### config.mk
export PLATFORM = ihp-sg13g2
export DESIGN_NAME = pipe_stage_skid
export DESIGN_NICKNAME = d
export VERILOG_FILES = /design/src/rtl/pipe_stage_skid.sv
export SDC_FILE = /design/constraint.sdc
export NUM_CORES = 1
export LEC_CHECK = 0
export BUFFER_PORTS_ARGS = -buffer_cell sg13g2_buf_2
export CAP_MARGIN = 20
export CORE_AREA = 24 24 251 254
export CTS_CLUSTER_DIAMETER = 100
export DETAILED_ROUTE_END_ITERATION = 7
export DIE_AREA = 0 0 275 278
export PLACE_DENSITY_LB_ADDON = 0.3
export SETUP_SLACK_MARGIN = 0.5
export SLEW_MARGIN = 20
export SYNTH_ARGS = -nofsm -noshare
export SYNTH_HDL_FRONTEND = slang
export SYNTH_SLANG_ARGS = --single-unit
### constraint.sdc
create_clock -name clk -period 12.2 [get_ports clk]
set_input_delay 3.66 -clock clk [delete_from_list [all_inputs] [get_ports clk]]
set_output_delay 3.66 -clock clk [all_outputs]
set_load 0.03 [all_outputs]
### src/rtl/pipe_stage_skid.sv
// Inter-stage pipeline register with valid/ready handshake and a 2-entry skid buffer.
// Carries a control and a data bundle, supports synchronous flush and counts stalled cycles.
module pipe_stage_skid #(
  parameter int CTRL_W = 6,
  parameter int DATA_W = 169,
  parameter int STAT_W = 16
) (
  input  logic              clk,
  input  logic              reset,
  input  logic              flush,
  input  logic              in_valid,
  output logic              in_ready,
  input  logic [CTRL_W-1:0] in_ctrl,
  input  logic [DATA_W-1:0] in_data,
  output logic              out_valid,
  input  logic              out_ready,
  output logic [CTRL_W-1:0] out_ctrl,
  output logic [DATA_W-1:0] out_data,
  output logic [1:0]        occupancy,
  output logic [STAT_W-1:0] stall_cnt
);

  // Handshake: a transfer happens on a rising edge where valid and ready are both high.
  // in_ready and out_valid come straight from registers, so no in_* to out_* paths exist.

  // State encoding equals the number of held entries.
  typedef enum logic [1:0] {
    EMPTY = 2'd0,
    ONE   = 2'd1,
    TWO   = 2'd2
  } state_t;

  localparam logic [STAT_W-1:0] STALL_ONE = {{(STAT_W-1){1'b0}}, 1'b1};
  localparam logic [STAT_W-1:0] STALL_MAX = {STAT_W{1'b1}};

  state_t            state;
  state_t            state_nx;
  logic              main_valid;
  logic              skid_valid;
  logic [CTRL_W-1:0] main_ctrl;
  logic [DATA_W-1:0] main_data;
  logic [CTRL_W-1:0] skid_ctrl;
  logic [DATA_W-1:0] skid_data;
  logic              in_fire;
  logic              out_fire;
  logic              load_main_in;
  logic              load_main_skid;
  logic              load_skid;

  assign main_valid = (state == ONE) || (state == TWO);
  assign skid_valid = (state == TWO);

  assign in_ready = !skid_valid;
  assign in_fire  = in_valid & in_ready;
  assign out_fire = main_valid & out_ready;

  // State register
  always_ff @(posedge clk or posedge reset) begin
    if (reset) begin
      state <= EMPTY;
    end else begin
      state <= state_nx;
    end
  end

  // Next-state logic; flush overrides every transfer into the stage
  always_comb begin
    state_nx = state;
    if (flush) begin
      state_nx = EMPTY;
    end else begin
      case (state)
        EMPTY: begin
          if (in_fire) state_nx = ONE;
        end
        ONE: begin
          if (in_fire && !out_fire) begin
            state_nx = TWO;
          end else if (!in_fire && out_fire) begin
            state_nx = EMPTY;
          end
        end
        TWO: begin
          if (out_fire) state_nx = ONE;
        end
        default: state_nx = EMPTY;
      endcase
    end
  end

  // Datapath load enables; a flushed cycle leaves the data registers stale
  always_comb begin
    load_main_in   = 1'b0;
    load_main_skid = 1'b0;
    load_skid      = 1'b0;
    if (!flush) begin
      case (state)
        EMPTY: begin
          load_main_in = in_fire;
        end
        ONE: begin
          load_main_in = in_fire & out_fire;
          load_skid    = in_fire & ~out_fire;
        end
        TWO: begin
          load_main_skid = out_fire;
        end
        default: begin
          load_main_in = 1'b0;
        end
      endcase
    end
  end

  always_ff @(posedge clk or posedge reset) begin
    if (reset) begin
      main_ctrl <= '0;
      main_data <= '0;
    end else if (load_main_in) begin
      main_ctrl <= in_ctrl;
      main_data <= in_data;
    end else if (load_main_skid) begin
      main_ctrl <= skid_ctrl;
      main_data <= skid_data;
    end
  end

  always_ff @(posedge clk or posedge reset) begin
    if (reset) begin
      skid_ctrl <= '0;
      skid_data <= '0;
    end else if (load_skid) begin
      skid_ctrl <= in_ctrl;
      skid_data <= in_data;
    end
  end

  // Stall counter survives flush so stall statistics span squashes
  always_ff @(posedge clk or posedge reset) begin
    if (reset) begin
      stall_cnt <= '0;
    end else if (main_valid && !out_ready && (stall_cnt != STALL_MAX)) begin
      stall_cnt <= stall_cnt + STALL_ONE;
    end
  end

  assign out_valid = main_valid;
  assign out_ctrl  = main_valid ? main_ctrl : '0;
  assign out_data  = main_data;
  assign occupancy = {1'b0, main_valid} + {1'b0, skid_valid};

endmodule
Word-level counts from Yosys, hierarchy flattened
Cells that the tools add are included.
{ "word_totals": {"wordCells": 48, "in_bits": 180, "out_inout_bits": 195, "regBits": 368} }
{ "op_classes": {"muxes": 17, "addsub": 2, "n_eq_ne": 6, "bitwise": 5, "reduce_logical": 12} }
{ "op_table": {"columns": ["cell", "count"], "rows": [
  ["169-bit 2-to-1 mux", 2],
  ["6-bit 2-to-1 mux", 3],
  ["16-bit by 1-bit adder with 16-bit output (second input constant)", 1],
  ["16-bit != test (second input constant)", 1],
  ["2-bit 2-to-1 mux", 5],
  ["2-bit one-hot mux with 3 select lines", 1],
  ["1-bit 2-to-1 mux", 5],
  ["1-bit AND", 4],
  ["1-bit logical AND", 4],
  ["1-bit zero test", 4],
  ["4-bit by 2-bit != test with 1-bit output (second input constant)", 1],
  ["3-bit by 2-bit != test with 1-bit output (second input constant)", 1],
  ["3-bit != test (second input constant)", 1],
  ["3-bit AND reduction", 1],
  ["1-bit by 1-bit adder with 2-bit output", 1],
  ["2-bit by 1-bit equality test with 1-bit output (second input constant)", 1],
  ["2-bit equality test (second input constant)", 1],
  ["2-bit zero test", 1],
  ["1-bit one-hot mux with 2 select lines", 1],
  ["2-bit nonzero test", 1],
  ["1-bit logical OR", 1],
  ["1-bit inverter", 1]
]} }

Depth between registers and ports, before layout
Gate-level depths: netlist (run 1).
{ "logic_depth": {"word_depth": 9, "ltp_mapped": 10} }

Least setup slack after synthesis (run 1)
OpenSTA, ideal clock, no wires.
{ "synth_timing": {"path_kind": "input to register", "from": "input port out_ready", "to": "register skid_data[113]", "path_slack_ns": 7.590, "required_ns": 12.078, "arrival_time_ns": 4.488, "n_path_buf": 4, "path_stages": 7, "path_cell_list": "buf_2 -> nand2b_1 -> nor3_1 -> buf_2 -> buf_4 -> buf_2 -> mux2_1"} }
{ "synth_via": {"elab_chain_cells": 5} }
{ "synth_rtl": {"columns": ["element", "line", "text"], "rows": [
  ["start, declared", "16", "input logic out_ready,"],
  ["1-bit AND", "55", "assign out_fire = main_valid & out_ready;"],
  ["1-bit inverter", "103", "load_skid = in_fire & ~out_fire;"],
  ["1-bit AND", "103", null],
  ["1-bit 2-to-1 mux", "97", "case (state)"],
  ["1-bit 2-to-1 mux", "96", "if (!flush) begin"],
  ["end signal, assigned", "134", "skid_data <= in_data;"],
  ["end, declared", "43", "logic [DATA_W-1:0] skid_data;"]
]} }
Every way passes these cells.
A chain may end at the register's enable or synchronous reset.

Worst setup path in the final report (run 1)
{ "layout_timing": {"from": "input port out_ready", "to": "register main_data[66] (netlist: out_data[66])"} }
{ "layout_via": {"elab_chain_cells": 5} }
{ "layout_rtl": {"columns": ["element", "line", "text"], "rows": [
  ["1-bit AND *", "55", null],
  ["1-bit AND", "102", "load_main_in = in_fire & out_fire;"],
  ["1-bit one-hot mux with 2 select lines", "97", null],
  ["1-bit 2-to-1 mux", "96", null],
  ["169-bit 2-to-1 mux or 2-bit nonzero test (tied branches)", null, null],
  ["end signal, assigned", "121", "main_data <= in_data;"],
  ["end signal, assigned", "124", "main_data <= skid_data;"],
  ["end, declared", "41", "logic [DATA_W-1:0] main_data;"]
]} }
Every way passes the cells marked *; elsewhere a longest branch is shown, timed or not.

==> run_results.csv, run 1 <==
group,metric,value,unit
grt,antenna_found_initial,0,
detailed_routing,vias_per_cell,6.263,
setup_path,critPathCaptureType,"flop",
grt,grt_use_total,10.06,%
setup_path,cp_common_cell,"buf_1",
cts,numCtsBuffers,55,
logic_synthesis,yosys-top-cells-count,"dfrbpq_1 (368), inv_1 (184), o21ai_1 (179)",
timing,rsz0062_at_grt,"no",
power,power,3.465,mW
logic_synthesis,synth_top_area_share,65.66,%
timing,drv_fanout,0,
cts,cts_setup_buffers,0,
finish,layout-drive-gt1-share,24.71,%
floorplan,tap_cells,0,
setup_path,r2r_cells,11,
setup_path,cp_top_family,"buffers and inverters",
power,swShare,19.53,%
timing,setup_violations,0,
setup_path,critical_path.slowest_cell,"nor3_1",
timing,hold_viol,0,
setup_path,cp_cell_sequence,"buf_2 -> buf_1 -> nor2b_1 -> nor3_1 -> or2_1 -> buf_1 -> buf_1 -> buf_1 -> buf_1 -> buf_1 -> o21ai_1",
logic_synthesis,synth-seq-cells,368,
timing,worstMarginPinSlew,520.9,ps
grt,gr-total-overflow,0,
place,portBuffers,374,
floorplan,dieArea,76450,sq um
cts,cts-root-buf,"buf_8",
cts,cts.sinks,368,
detailed_routing,wl_metal3,29400,microns
setup_path,crit_buf_inv,7,
floorplan,core_area,51380,sq um
grt,grt_max_degree,9,
cts,path_clk_slew,20,ps
hold_path,hold_depth,2,
setup_path,required,12390,ps
detailed_routing,vias,10973,
timing,relSlewSlack,79.23,%
grt,grt_pass1_wl,89690,microns
detailed_routing,routedWlPerCell,34.51,microns
logic_synthesis,yosysMostFrequentCell,"dfrbpq_1",
timing,worst_clock_skew,8.272,ps
power,internal_power,2.787,mW
detailed_routing,drt-total-wl,60470,microns
setup_path,slowest_delay,330,ps
cts,clk_latency,320,ps
grt,grt_pass1_vias,12047,
setup_path,r2r_start,"state[1]",
logic_synthesis,synth-seq-area-share,65.66,%
power,pwr-share-clk,27.6,%
timing,setup_tns,0,ps
logic_synthesis,synth_ff_type,"dfrbpq_1",
logic_synthesis,avgSynthCellArea,22.13,sq um
timing,fin_crit,5614,ps
power,cellPowerDensity,103.5,nW/um^2
detailed_routing,dr.first_iter.drc_count,513,
logic_synthesis,syn_nets,1421,
power,combPwrFrac,12.6,%
setup_path,start_kind,"primary input",
floorplan,die_h,278,microns
finish,fillers,2324,
power,p_sw,0.6767,mW
hold_path,holdPathEnd,"out_data[131]",
logic_synthesis,netlist_instances,1241,
setup_path,crit_fanout,8,
logic_synthesis,yosys-top-cells-area,"dfrbpq_1 (66%), mux2_1 (12%), a22oi_1 (6.9%)",
floorplan,die_w,275,microns
timing,timing.final.ws_setup,6586,ps
finish,num-nets-final,1932,
timing,slew_violations,0,
setup_path,rrSetupSlack,9590,ps
place,place_inst,1695,
cts,clockBufferDepth,3,
logic_synthesis,ys_warn_count,1,
setup_path,cp.arrival,5810,ps
finish,antenna_cells,0,
power,power_frac_seq,59.8,%
place,pre_cts_ws,6187,ps
logic_synthesis,yosysUniqueCellTypes,28,
detailed_routing,drt_drc_violations_left,0,
finish,final_cells,1752,
detailed_routing,wl_metal2,30110,microns
logic_synthesis,syn_area,27460,sq um
cts,htreeDepth,3,
cts,cts.repair.resized,0,
hold_path,hold_path.class,"flop to flop",
cts,ctsHoldBuffers,0,
detailed_routing,wl_metal4,961,microns
cts,cts_tree,"built",
flow_run,drv_cap,0,
floorplan,ios,375,
floorplan,rows,60,
logic_synthesis,yosys.area.top_type,"dfrbpq_1",
timing,fin_crit_sh,46.02,%
detailed_routing,ant_nets,0,
detailed_routing,firstDrtPassIters,5,
floorplan,start_util,53.45,%
timing,fmax,178.1,MHz
setup_path,crit_start,"out_ready",
setup_path,r2r_end,"out_data[66]",
place,routabilityCongestion,0.5927,
hold_path,hold_start,"out_data[131]",
power,max-vdd-ir-drop,0.0007808,V
run_status,status,"finished, final reports clean",
finish,area_growth_syn_to_layout,21.88,%
power,p_leak,1381,nW
place,place.detailed.hpwl,47890,microns
setup_path,critPathKind,"primary input to flop",
timing,hold_ws,297.0,ps
-- final cells by class --
class	instances	area, sq um	share of cell area (%)
multi-input cells	602	7450	22.26
clock buffers	57	2390	7.139
flip-flops and latches	368	18030	53.86
inverters	184	1002	2.992
repair buffers	541	4605	13.76
-- cells by family (layout without fill, tap and decap cells) --
kind of cell,count (synthesis),in the layout,share of synthesized area [%]
compound gates,362,362,13.11
mux,178,178,11.76
flops,368,368,65.66
simple gates,56,56,1.923
buf+inv,271,782,7.236
xor+xnor,6,6,0.3172
-- stage by stage --
stage                     cell area, sq um  utilization [%]
final                                33470            65.14
after global routing                 33470            65.14
after CTS                            33470            65.14
after detailed placement             31080            60.49
after global placement               31080            60.49
after floorplan                      27460                -
-- state kept, by name (all words and copies together), names as in the netlist --
register,flops
skid_ctrl,6
main_ctrl,6
stall_cnt,16
state,2
skid_data,169
out_data,169
-- tightest hold or removal path, cell delays in order (launching register included) --
cell,delay (ps)
dfrbpq_1,170
inv_1,30
o21ai_1,50
-- cell usage in the layout (no fill, tap or decap), drive strengths merged --
cell    Yosys  final
nor2        8      8
nor2b       4      4
or3         1      1
nand3      10     10
nor3        5      5
o21ai     179    179
a21oi       7      7
nor4        2      2
nand2       4      4
buf        87    598
inv       184    184
and4        1      1
a22oi     175    175
nand2b      5      5
or2         4      4
and2        6      6
and3        2      2
xor2        1      1
xnor2       5      5
a21o        1      1
nand4       4      4
mux2      178    178
dfrbpq    368    368
-- worst max path at each step --
stage,end,depth (start not counted)
after floorplan,main_ctrl[0],1
after global placement,out_data[86],11
after detailed placement,out_data[66],11
after CTS,out_data[66],11
after global routing,out_data[78],11
final,out_data[66],11
-- power groups by stage --
stage          clock network [mW]  logic (mW)  registers [mW]
5_1_grt                      1.01       0.470            2.09
6_report                    0.958       0.435            2.07
3_5_place_dp                    0       0.436            2.08
2_1_floorplan                   0       0.183            2.19
3_3_place_gp                    0       0.428            2.08
4_1_cts                     0.964       0.439            2.07
-- per-layer routing --
metal	global-route usage, %	vias up	share of wire [%]
Metal5	0	-	0
Metal4	0	0	1.6
Metal3	17.48	151	49
Metal2	23.32	5175	50
Metal1	-	5647	-
Power figures use the tool's default switching activity.
==> run 2: changes to the inputs <==
--- a/config.mk
+++ b/config.mk
@@ -5,6 +5,7 @@
 export SDC_FILE = /design/constraint.sdc
 export NUM_CORES = 1
 export LEC_CHECK = 0
+export ABC_AREA = 1
 export BUFFER_PORTS_ARGS = -buffer_cell sg13g2_buf_2
 export CAP_MARGIN = 20
 export CORE_AREA = 24 24 251 254
==> constraint.sdc (replaced) <==
create_clock -name clk -period 5.7 [get_ports clk]
set_input_delay 1.71 -clock clk [delete_from_list [all_inputs] [get_ports clk]]
set_output_delay 1.71 -clock clk [all_outputs]
set_load 0.03 [all_outputs]
==> run_results.csv, run 2 <==
group,metric,value,unit
logic_synthesis,synth-seq-cells,368,
cts,path_clk_slew,30,ps
place,portBuffers,374,
detailed_routing,drt_drc_violations_left,0,
timing,setup_violations,0,
power,combPwrFrac,22.7,%
floorplan,ios,375,
timing,hold_viol,0,
finish,regArea,18030,sq um
logic_synthesis,syn_area,27410,sq um
setup_path,r2r_end,"skid_data[86]",
setup_path,critical_path.slowest_cell,"buf_1",
logic_synthesis,yosys-top-cells-area,"dfrbpq_1 (66%), mux2_1 (12%), a22oi_1 (6.9%)",
run_status,status,"finished, final reports clean",
floorplan,rows,60,
setup_path,critPathKind,"primary input to flop",
cts,cts_tree,"built",
power,p_sw,2.449,mW
logic_synthesis,synth_top_area_share,65.78,%
logic_synthesis,yosysUniqueCellTypes,21,
setup_path,cp_top_family,"buffers and inverters",
timing,relSlewSlack,77.22,%
timing,rsz0062_at_grt,"no",
setup_path,crit_start,"flush",
setup_path,required,5880,ps
detailed_routing,dr.first_iter.drc_count,651,
place,routabilityCongestion,0.6100,
finish,final_common_cell,"buf_2",
detailed_routing,vias,11366,
grt,grt_use_total,10.04,%
setup_path,start_kind,"primary input",
cts,clk_latency,320,ps
flow_run,drv_cap,0,
floorplan,start_util,53.35,%
floorplan,dieArea,76450,sq um
floorplan,die_h,278,microns
logic_synthesis,avgSynthCellArea,21.45,sq um
cts,ctsHoldBuffers,0,
grt,grt_max_degree,9,
cts,clockBufferDepth,3,
setup_path,r2r_start,"state[1]",
grt,grt_pass1_vias,12208,
logic_synthesis,synth_ff_type,"dfrbpq_1",
setup_path,crit_buf_inv,10,
finish,multiInputGateArea,7679,sq um
cts,cts.repair.resized,0,
power,cellPowerDensity,291.6,nW/um^2
finish,num-nets-final,1979,
setup_path,setup.worst_path.end,"out_data[31]",
logic_synthesis,yosysMostFrequentCell,"dfrbpq_1",
finish,area_growth_syn_to_layout,23.35,%
hold_path,hold_path.class,"flop to flop",
power,swShare,24.83,%
timing,slew_violations,0,
logic_synthesis,netlist_instances,1278,
setup_path,crit_fanout,8,
grt,antenna_found_initial,0,
logic_synthesis,syn_nets,1458,
floorplan,tap_cells,0,
cts,htreeDepth,3,
logic_synthesis,ys_warn_count,1,
setup_path,critPathCaptureType,"flop",
power,p_leak,1368,nW
cts,numCtsBuffers,55,
grt,gr-total-overflow,0,
setup_path,worstSetupPathDepth,14,
timing,drv_fanout,0,
timing,timing.final.ws_setup,2059,ps
power,internal_power,7.410,mW
cts,cts_setup_buffers,0,
timing,fmax,274.6,MHz
finish,layout_common_cells,"buf_2 (376), dfrbpq_1 (368), inv_1 (192)",
finish,fillers,2303,
setup_path,rrSetupSlack,3080,ps
setup_path,r2r_cells,11,
logic_synthesis,synth-seq-area-share,65.78,%
place,place.detailed.hpwl,48090,microns
setup_path,cp_cell_sequence,"buf_2 -> nor2_1 -> inv_1 -> nor2_1 -> buf_1 -> buf_1 -> buf_1 -> buf_1 -> buf_1 -> buf_1 -> buf_1 -> buf_1 -> a22oi_1 -> o21ai_1",
timing,fin_crit_sh,63.88,%
cts,cts.sinks,368,
detailed_routing,drt-total-wl,60010,microns
logic_synthesis,yosys-top-cells-count,"dfrbpq_1 (368), inv_1 (193), o21ai_1 (179)",
finish,layout-drive-gt1-share,25.51,%
cts,cts-root-buf,"buf_8",
place,pre_cts_ws,1845,ps
finish,finish.utilization,65.81,%
detailed_routing,routedWlPerCell,33.36,microns
grt,grt_pass1_wl,89910,microns
setup_path,slowest_delay,210,ps
setup_path,cp.arrival,3820,ps
floorplan,die_w,275,microns
timing,fin_crit,3641,ps
logic_synthesis,yosys.area.top_type,"dfrbpq_1",
finish,antenna_cells,0,
timing,worstMarginPinSlew,571.3,ps
setup_path,cp_common_cell,"buf_1",
detailed_routing,ant_nets,0,
timing,setup_tns,0,ps
floorplan,core_area,51380,sq um
power,power_frac_seq,56.6,%
power,pwr-share-clk,20.7,%
power,max-vdd-ir-drop,0.003417,V
detailed_routing,vias_per_cell,6.318,
detailed_routing,firstDrtPassIters,5,
timing,worst_clock_skew,9.022,ps
run 2: final cells by class:
type / instances / share of cell area, %
clock buffers: 57 / 7.067
inverters: 193 / 3.112
multi-input cells: 632 / 22.71
flip-flops and latches: 368 / 53.31
repair buffers: 549 / 13.80
run 2: routing by layer:
layer	vias up	GRT usage [%]	routed length, microns
Metal1	5758	-	-
Metal2	5378	23.86	30070
Metal3	230	16.98	28450
Metal4	0	0	1491
Metal5	-	0	0
run 2: worst min-delay path by stage:
stage | from | endpoint | slack [ps] | depth (start not counted)
floorplan | main_ctrl[0] | main_ctrl[0] | 280 | 2
global placement | out_data[58] | out_data[58] | 290 | 2
detailed placement | out_data[150] | out_data[150] | 290 | 2
CTS | out_data[124] | out_data[124] | 300 | 2
global route | main_ctrl[2] | main_ctrl[2] | 310 | 2
finish | out_data[124] | out_data[124] | 290 | 2
run 2: through the flow:
step,power [mW],area (sq um),instances,hold slack (ps)
after floorplan,6.958,27420,1278,281.3
after global placement,7.783,31430,1742,287.9
after detailed placement,7.842,31430,1742,289.4
after CTS,9.901,33820,1799,296.8
after global routing,10.23,33820,1799,308.1
final,9.860,33820,1799,293.9
run 2: kinds of logic after synthesis:
| family | share of synthesized area (%) |
|---|---|
| xor gates and xnor gates | 0.4237 |
| AOI/OAI and AO/OA | 13.02 |
| muxes | 11.59 |
| and+or+nand+nor | 2.966 |
| buffers and inverters | 6.230 |
| DFF | 65.78 |
run 2: worst min-delay path, stage by stage (launching register included):
cell and delay (ps):
dfrbpq_1 170, inv_1 30, o21ai_1 50
run 2: power by group through the flow:
stage / logic [mW] / clock network [mW] / registers (mW)
4_1_cts: 2.26 / 2.05 / 5.59
2_1_floorplan: 0.921 / 0 / 6.04
3_3_place_gp: 2.21 / 0 / 5.58
3_5_place_dp: 2.24 / 0 / 5.60
6_report: 2.24 / 2.04 / 5.58
5_1_grt: 2.42 / 2.14 / 5.68
==> run 3: changes to the inputs <==
--- a/config.mk
+++ b/config.mk
@@ -8,10 +8,10 @@
 export ABC_AREA = 1
 export BUFFER_PORTS_ARGS = -buffer_cell sg13g2_buf_2
 export CAP_MARGIN = 20
-export CORE_AREA = 24 24 251 254
+export CORE_AREA = 24 24 262 265
 export CTS_CLUSTER_DIAMETER = 100
 export DETAILED_ROUTE_END_ITERATION = 7
-export DIE_AREA = 0 0 275 278
+export DIE_AREA = 0 0 286 289
 export PLACE_DENSITY_LB_ADDON = 0.3
 export SETUP_SLACK_MARGIN = 0.5
 export SLEW_MARGIN = 20
==> constraint.sdc (replaced) <==
create_clock -name clk -period 2.9 [get_ports clk]
set_input_delay 0.87 -clock clk [delete_from_list [all_inputs] [get_ports clk]]
set_output_delay 0.87 -clock clk [all_outputs]
set_load 0.03 [all_outputs]
==> run_results.csv, run 3 (synthesized netlist as in run 2, its figures left out) <==
group,metric,value,unit
run_status,status,"finished, final reports clean",
cts,path_clk_slew,30,ps
cts,clockBufferDepth,3,
hold_path,hold_path.class,"flop to flop",
setup_path,start_kind,"primary input",
place,pre_cts_ws,429.5,ps
cts,htreeDepth,3,
detailed_routing,wl_metal4,989,microns
timing,setup_violations,0,
cts,cts.sinks,368,
grt,grt.busiest_layer,"Metal2",
grt,gr-total-overflow,0,
timing,timing.final.ws_setup,747.9,ps
timing,hold_ws,295.1,ps
floorplan,dieArea,82650,sq um
detailed_routing,vias,11188,
power,max-vdd-ir-drop,0.01375,V
cts,cts_setup_buffers,0,
floorplan,core_area,56580,sq um
finish,finalInstanceArea,34040,sq um
floorplan,die_w,286,microns
floorplan,die_h,289,microns
setup_path,r2r_end,"skid_data[94]",
hold_path,holdPathEnd,"out_data[62]",
timing,drv_fanout,0,
power,cellPowerDensity,571.5,nW/um^2
power,power,19.45,mW
finish,final_common_cell,"buf_2",
floorplan,start_util,48.45,%
cts,numCtsBuffers,55,
timing,relSlewSlack,78.68,%
grt,grtUsagemetal3,16.38,%
grt,grtUsagemetal2,21.65,%
setup_path,crit_fanout,8,
flow_run,drv_cap,0,
finish,antenna_cells,0,
grt,antenna_found_initial,0,
place,dpl-instance-area,31650,sq um
hold_path,hold_start,"out_data[62]",
grt,grt_pass1_wl,90760,microns
detailed_routing,wl_metal2,31030,microns
floorplan,ios,375,
floorplan,tap_cells,0,
place,portBuffers,374,
place,routabilityCongestion,0.6150,
setup_path,r2r_cells,10,
finish,area_growth_syn_to_layout,24.17,%
detailed_routing,dr.first_iter.drc_count,518,
timing,setup_tns,0,ps
setup_path,critPathCaptureType,"flop",
detailed_routing,drt_drc_violations_left,0,
setup_path,cp.arrival,2350,ps
power,swShare,24.98,%
finish,num-nets-final,1999,
floorplan,rows,63,
power,combPwrFrac,22.9,%
place,place.detailed.hpwl,48980,microns
timing,worstMarginPinSlew,534.7,ps
detailed_routing,routedWlPerCell,34.01,microns
setup_path,rrSetupSlack,790,ps
cts,cts-root-buf,"buf_8",
power,p_sw,4.860,mW
timing,worst_clock_skew,13.84,ps
timing,fin_crit_sh,74.21,%
detailed_routing,vias_per_cell,6.151,
hold_path,hold_depth,2,
grt,grt_pass1_vias,12156,
setup_path,critPathKind,"primary input to flop",
finish,layout_common_cells,"buf_2 (391), dfrbpq_1 (368), inv_1 (192)",
cts,cts_tree,"built",
power,p_leak,1672,nW
timing,slew_violations,0,
timing,fmax,464.7,MHz
detailed_routing,ant_nets,0,
timing,rsz0062_at_grt,"no",
setup_path,required,3090,ps
power,power_frac_seq,56.2,%
cts,clk_latency,320,ps
power,pwr-share-clk,20.9,%
setup_path,r2r_start,"state[1]",
timing,hold_viol,0,
grt,grt_use_total,9.419,%
power,internal_power,14.59,mW
timing,fin_crit,2152,ps
detailed_routing,drt-total-wl,61860,microns
grt,globalRoutemetal4Util,0.06655,%
detailed_routing,wl_metal3,29840,microns
finish,layout-drive-gt1-share,26.33,%
detailed_routing,firstDrtPassIters,5,
grt,grt_max_degree,9,
## run 3: final cells by class
type	instances	area [sq um]
clock buffers	57	2390
multi-input cells	632	7682
fillers	2756	22540
flip-flops and latches	368	18030
inverters	193	1063
repair buffers	569	4877
## run 3: per-stage QoR
step / utilization (%) / std cells
after floorplan: - / 1278
after global placement: 55.93 / 1762
after detailed placement: 55.93 / 1762
after CTS: 60.16 / 1819
after global routing: 60.16 / 1819
final: 60.16 / 1819
## run 3: metal layers
| metal | share of wire, % | up-vias |
|---|---|---|
| Metal4 | 1.6 | 0 |
| Metal2 | 50 | 5231 |
| Metal5 | 0 | - |
| Metal1 | - | 5805 |
| Metal3 | 48 | 152 |
## run 3: power by group through the flow
| stage | Clock (mW) | Sequential [mW] | Combinational, mW |
|---|---|---|---|
| after global routing | 4.24 | 11.1 | 4.81 |
| after floorplan | 0 | 11.8 | 1.81 |
| after detailed placement | 0 | 11.0 | 4.48 |
| final | 4.06 | 10.9 | 4.46 |
| after CTS | 4.07 | 10.9 | 4.51 |
| after global placement | 0 | 10.9 | 4.41 |
## run 3: worst max path at each step
stage	end	slack, ps	start	cells past startpoint
final	skid_data[94]	750	flush	7
after global routing	stall_cnt[8]	590	stall_cnt[0]	11
after CTS	out_ctrl[5]	710	state[1]	5
after detailed placement	skid_data[90]	430	flush	7
after global placement	skid_data[96]	520	flush	7
after floorplan	main_ctrl[0]	1020	reset	1
## run 3: timing repair
item	CTS	global route
resized for setup	1	0
hold buffers	0	0
setup endpoints to repair	1	0
## run 3: critical path: stages
cell and delay (ps):
buf_2 70, nor3_1 170, nand3_1 490, buf_4 230, buf_2 150, buf_1 190
mux2_1 180
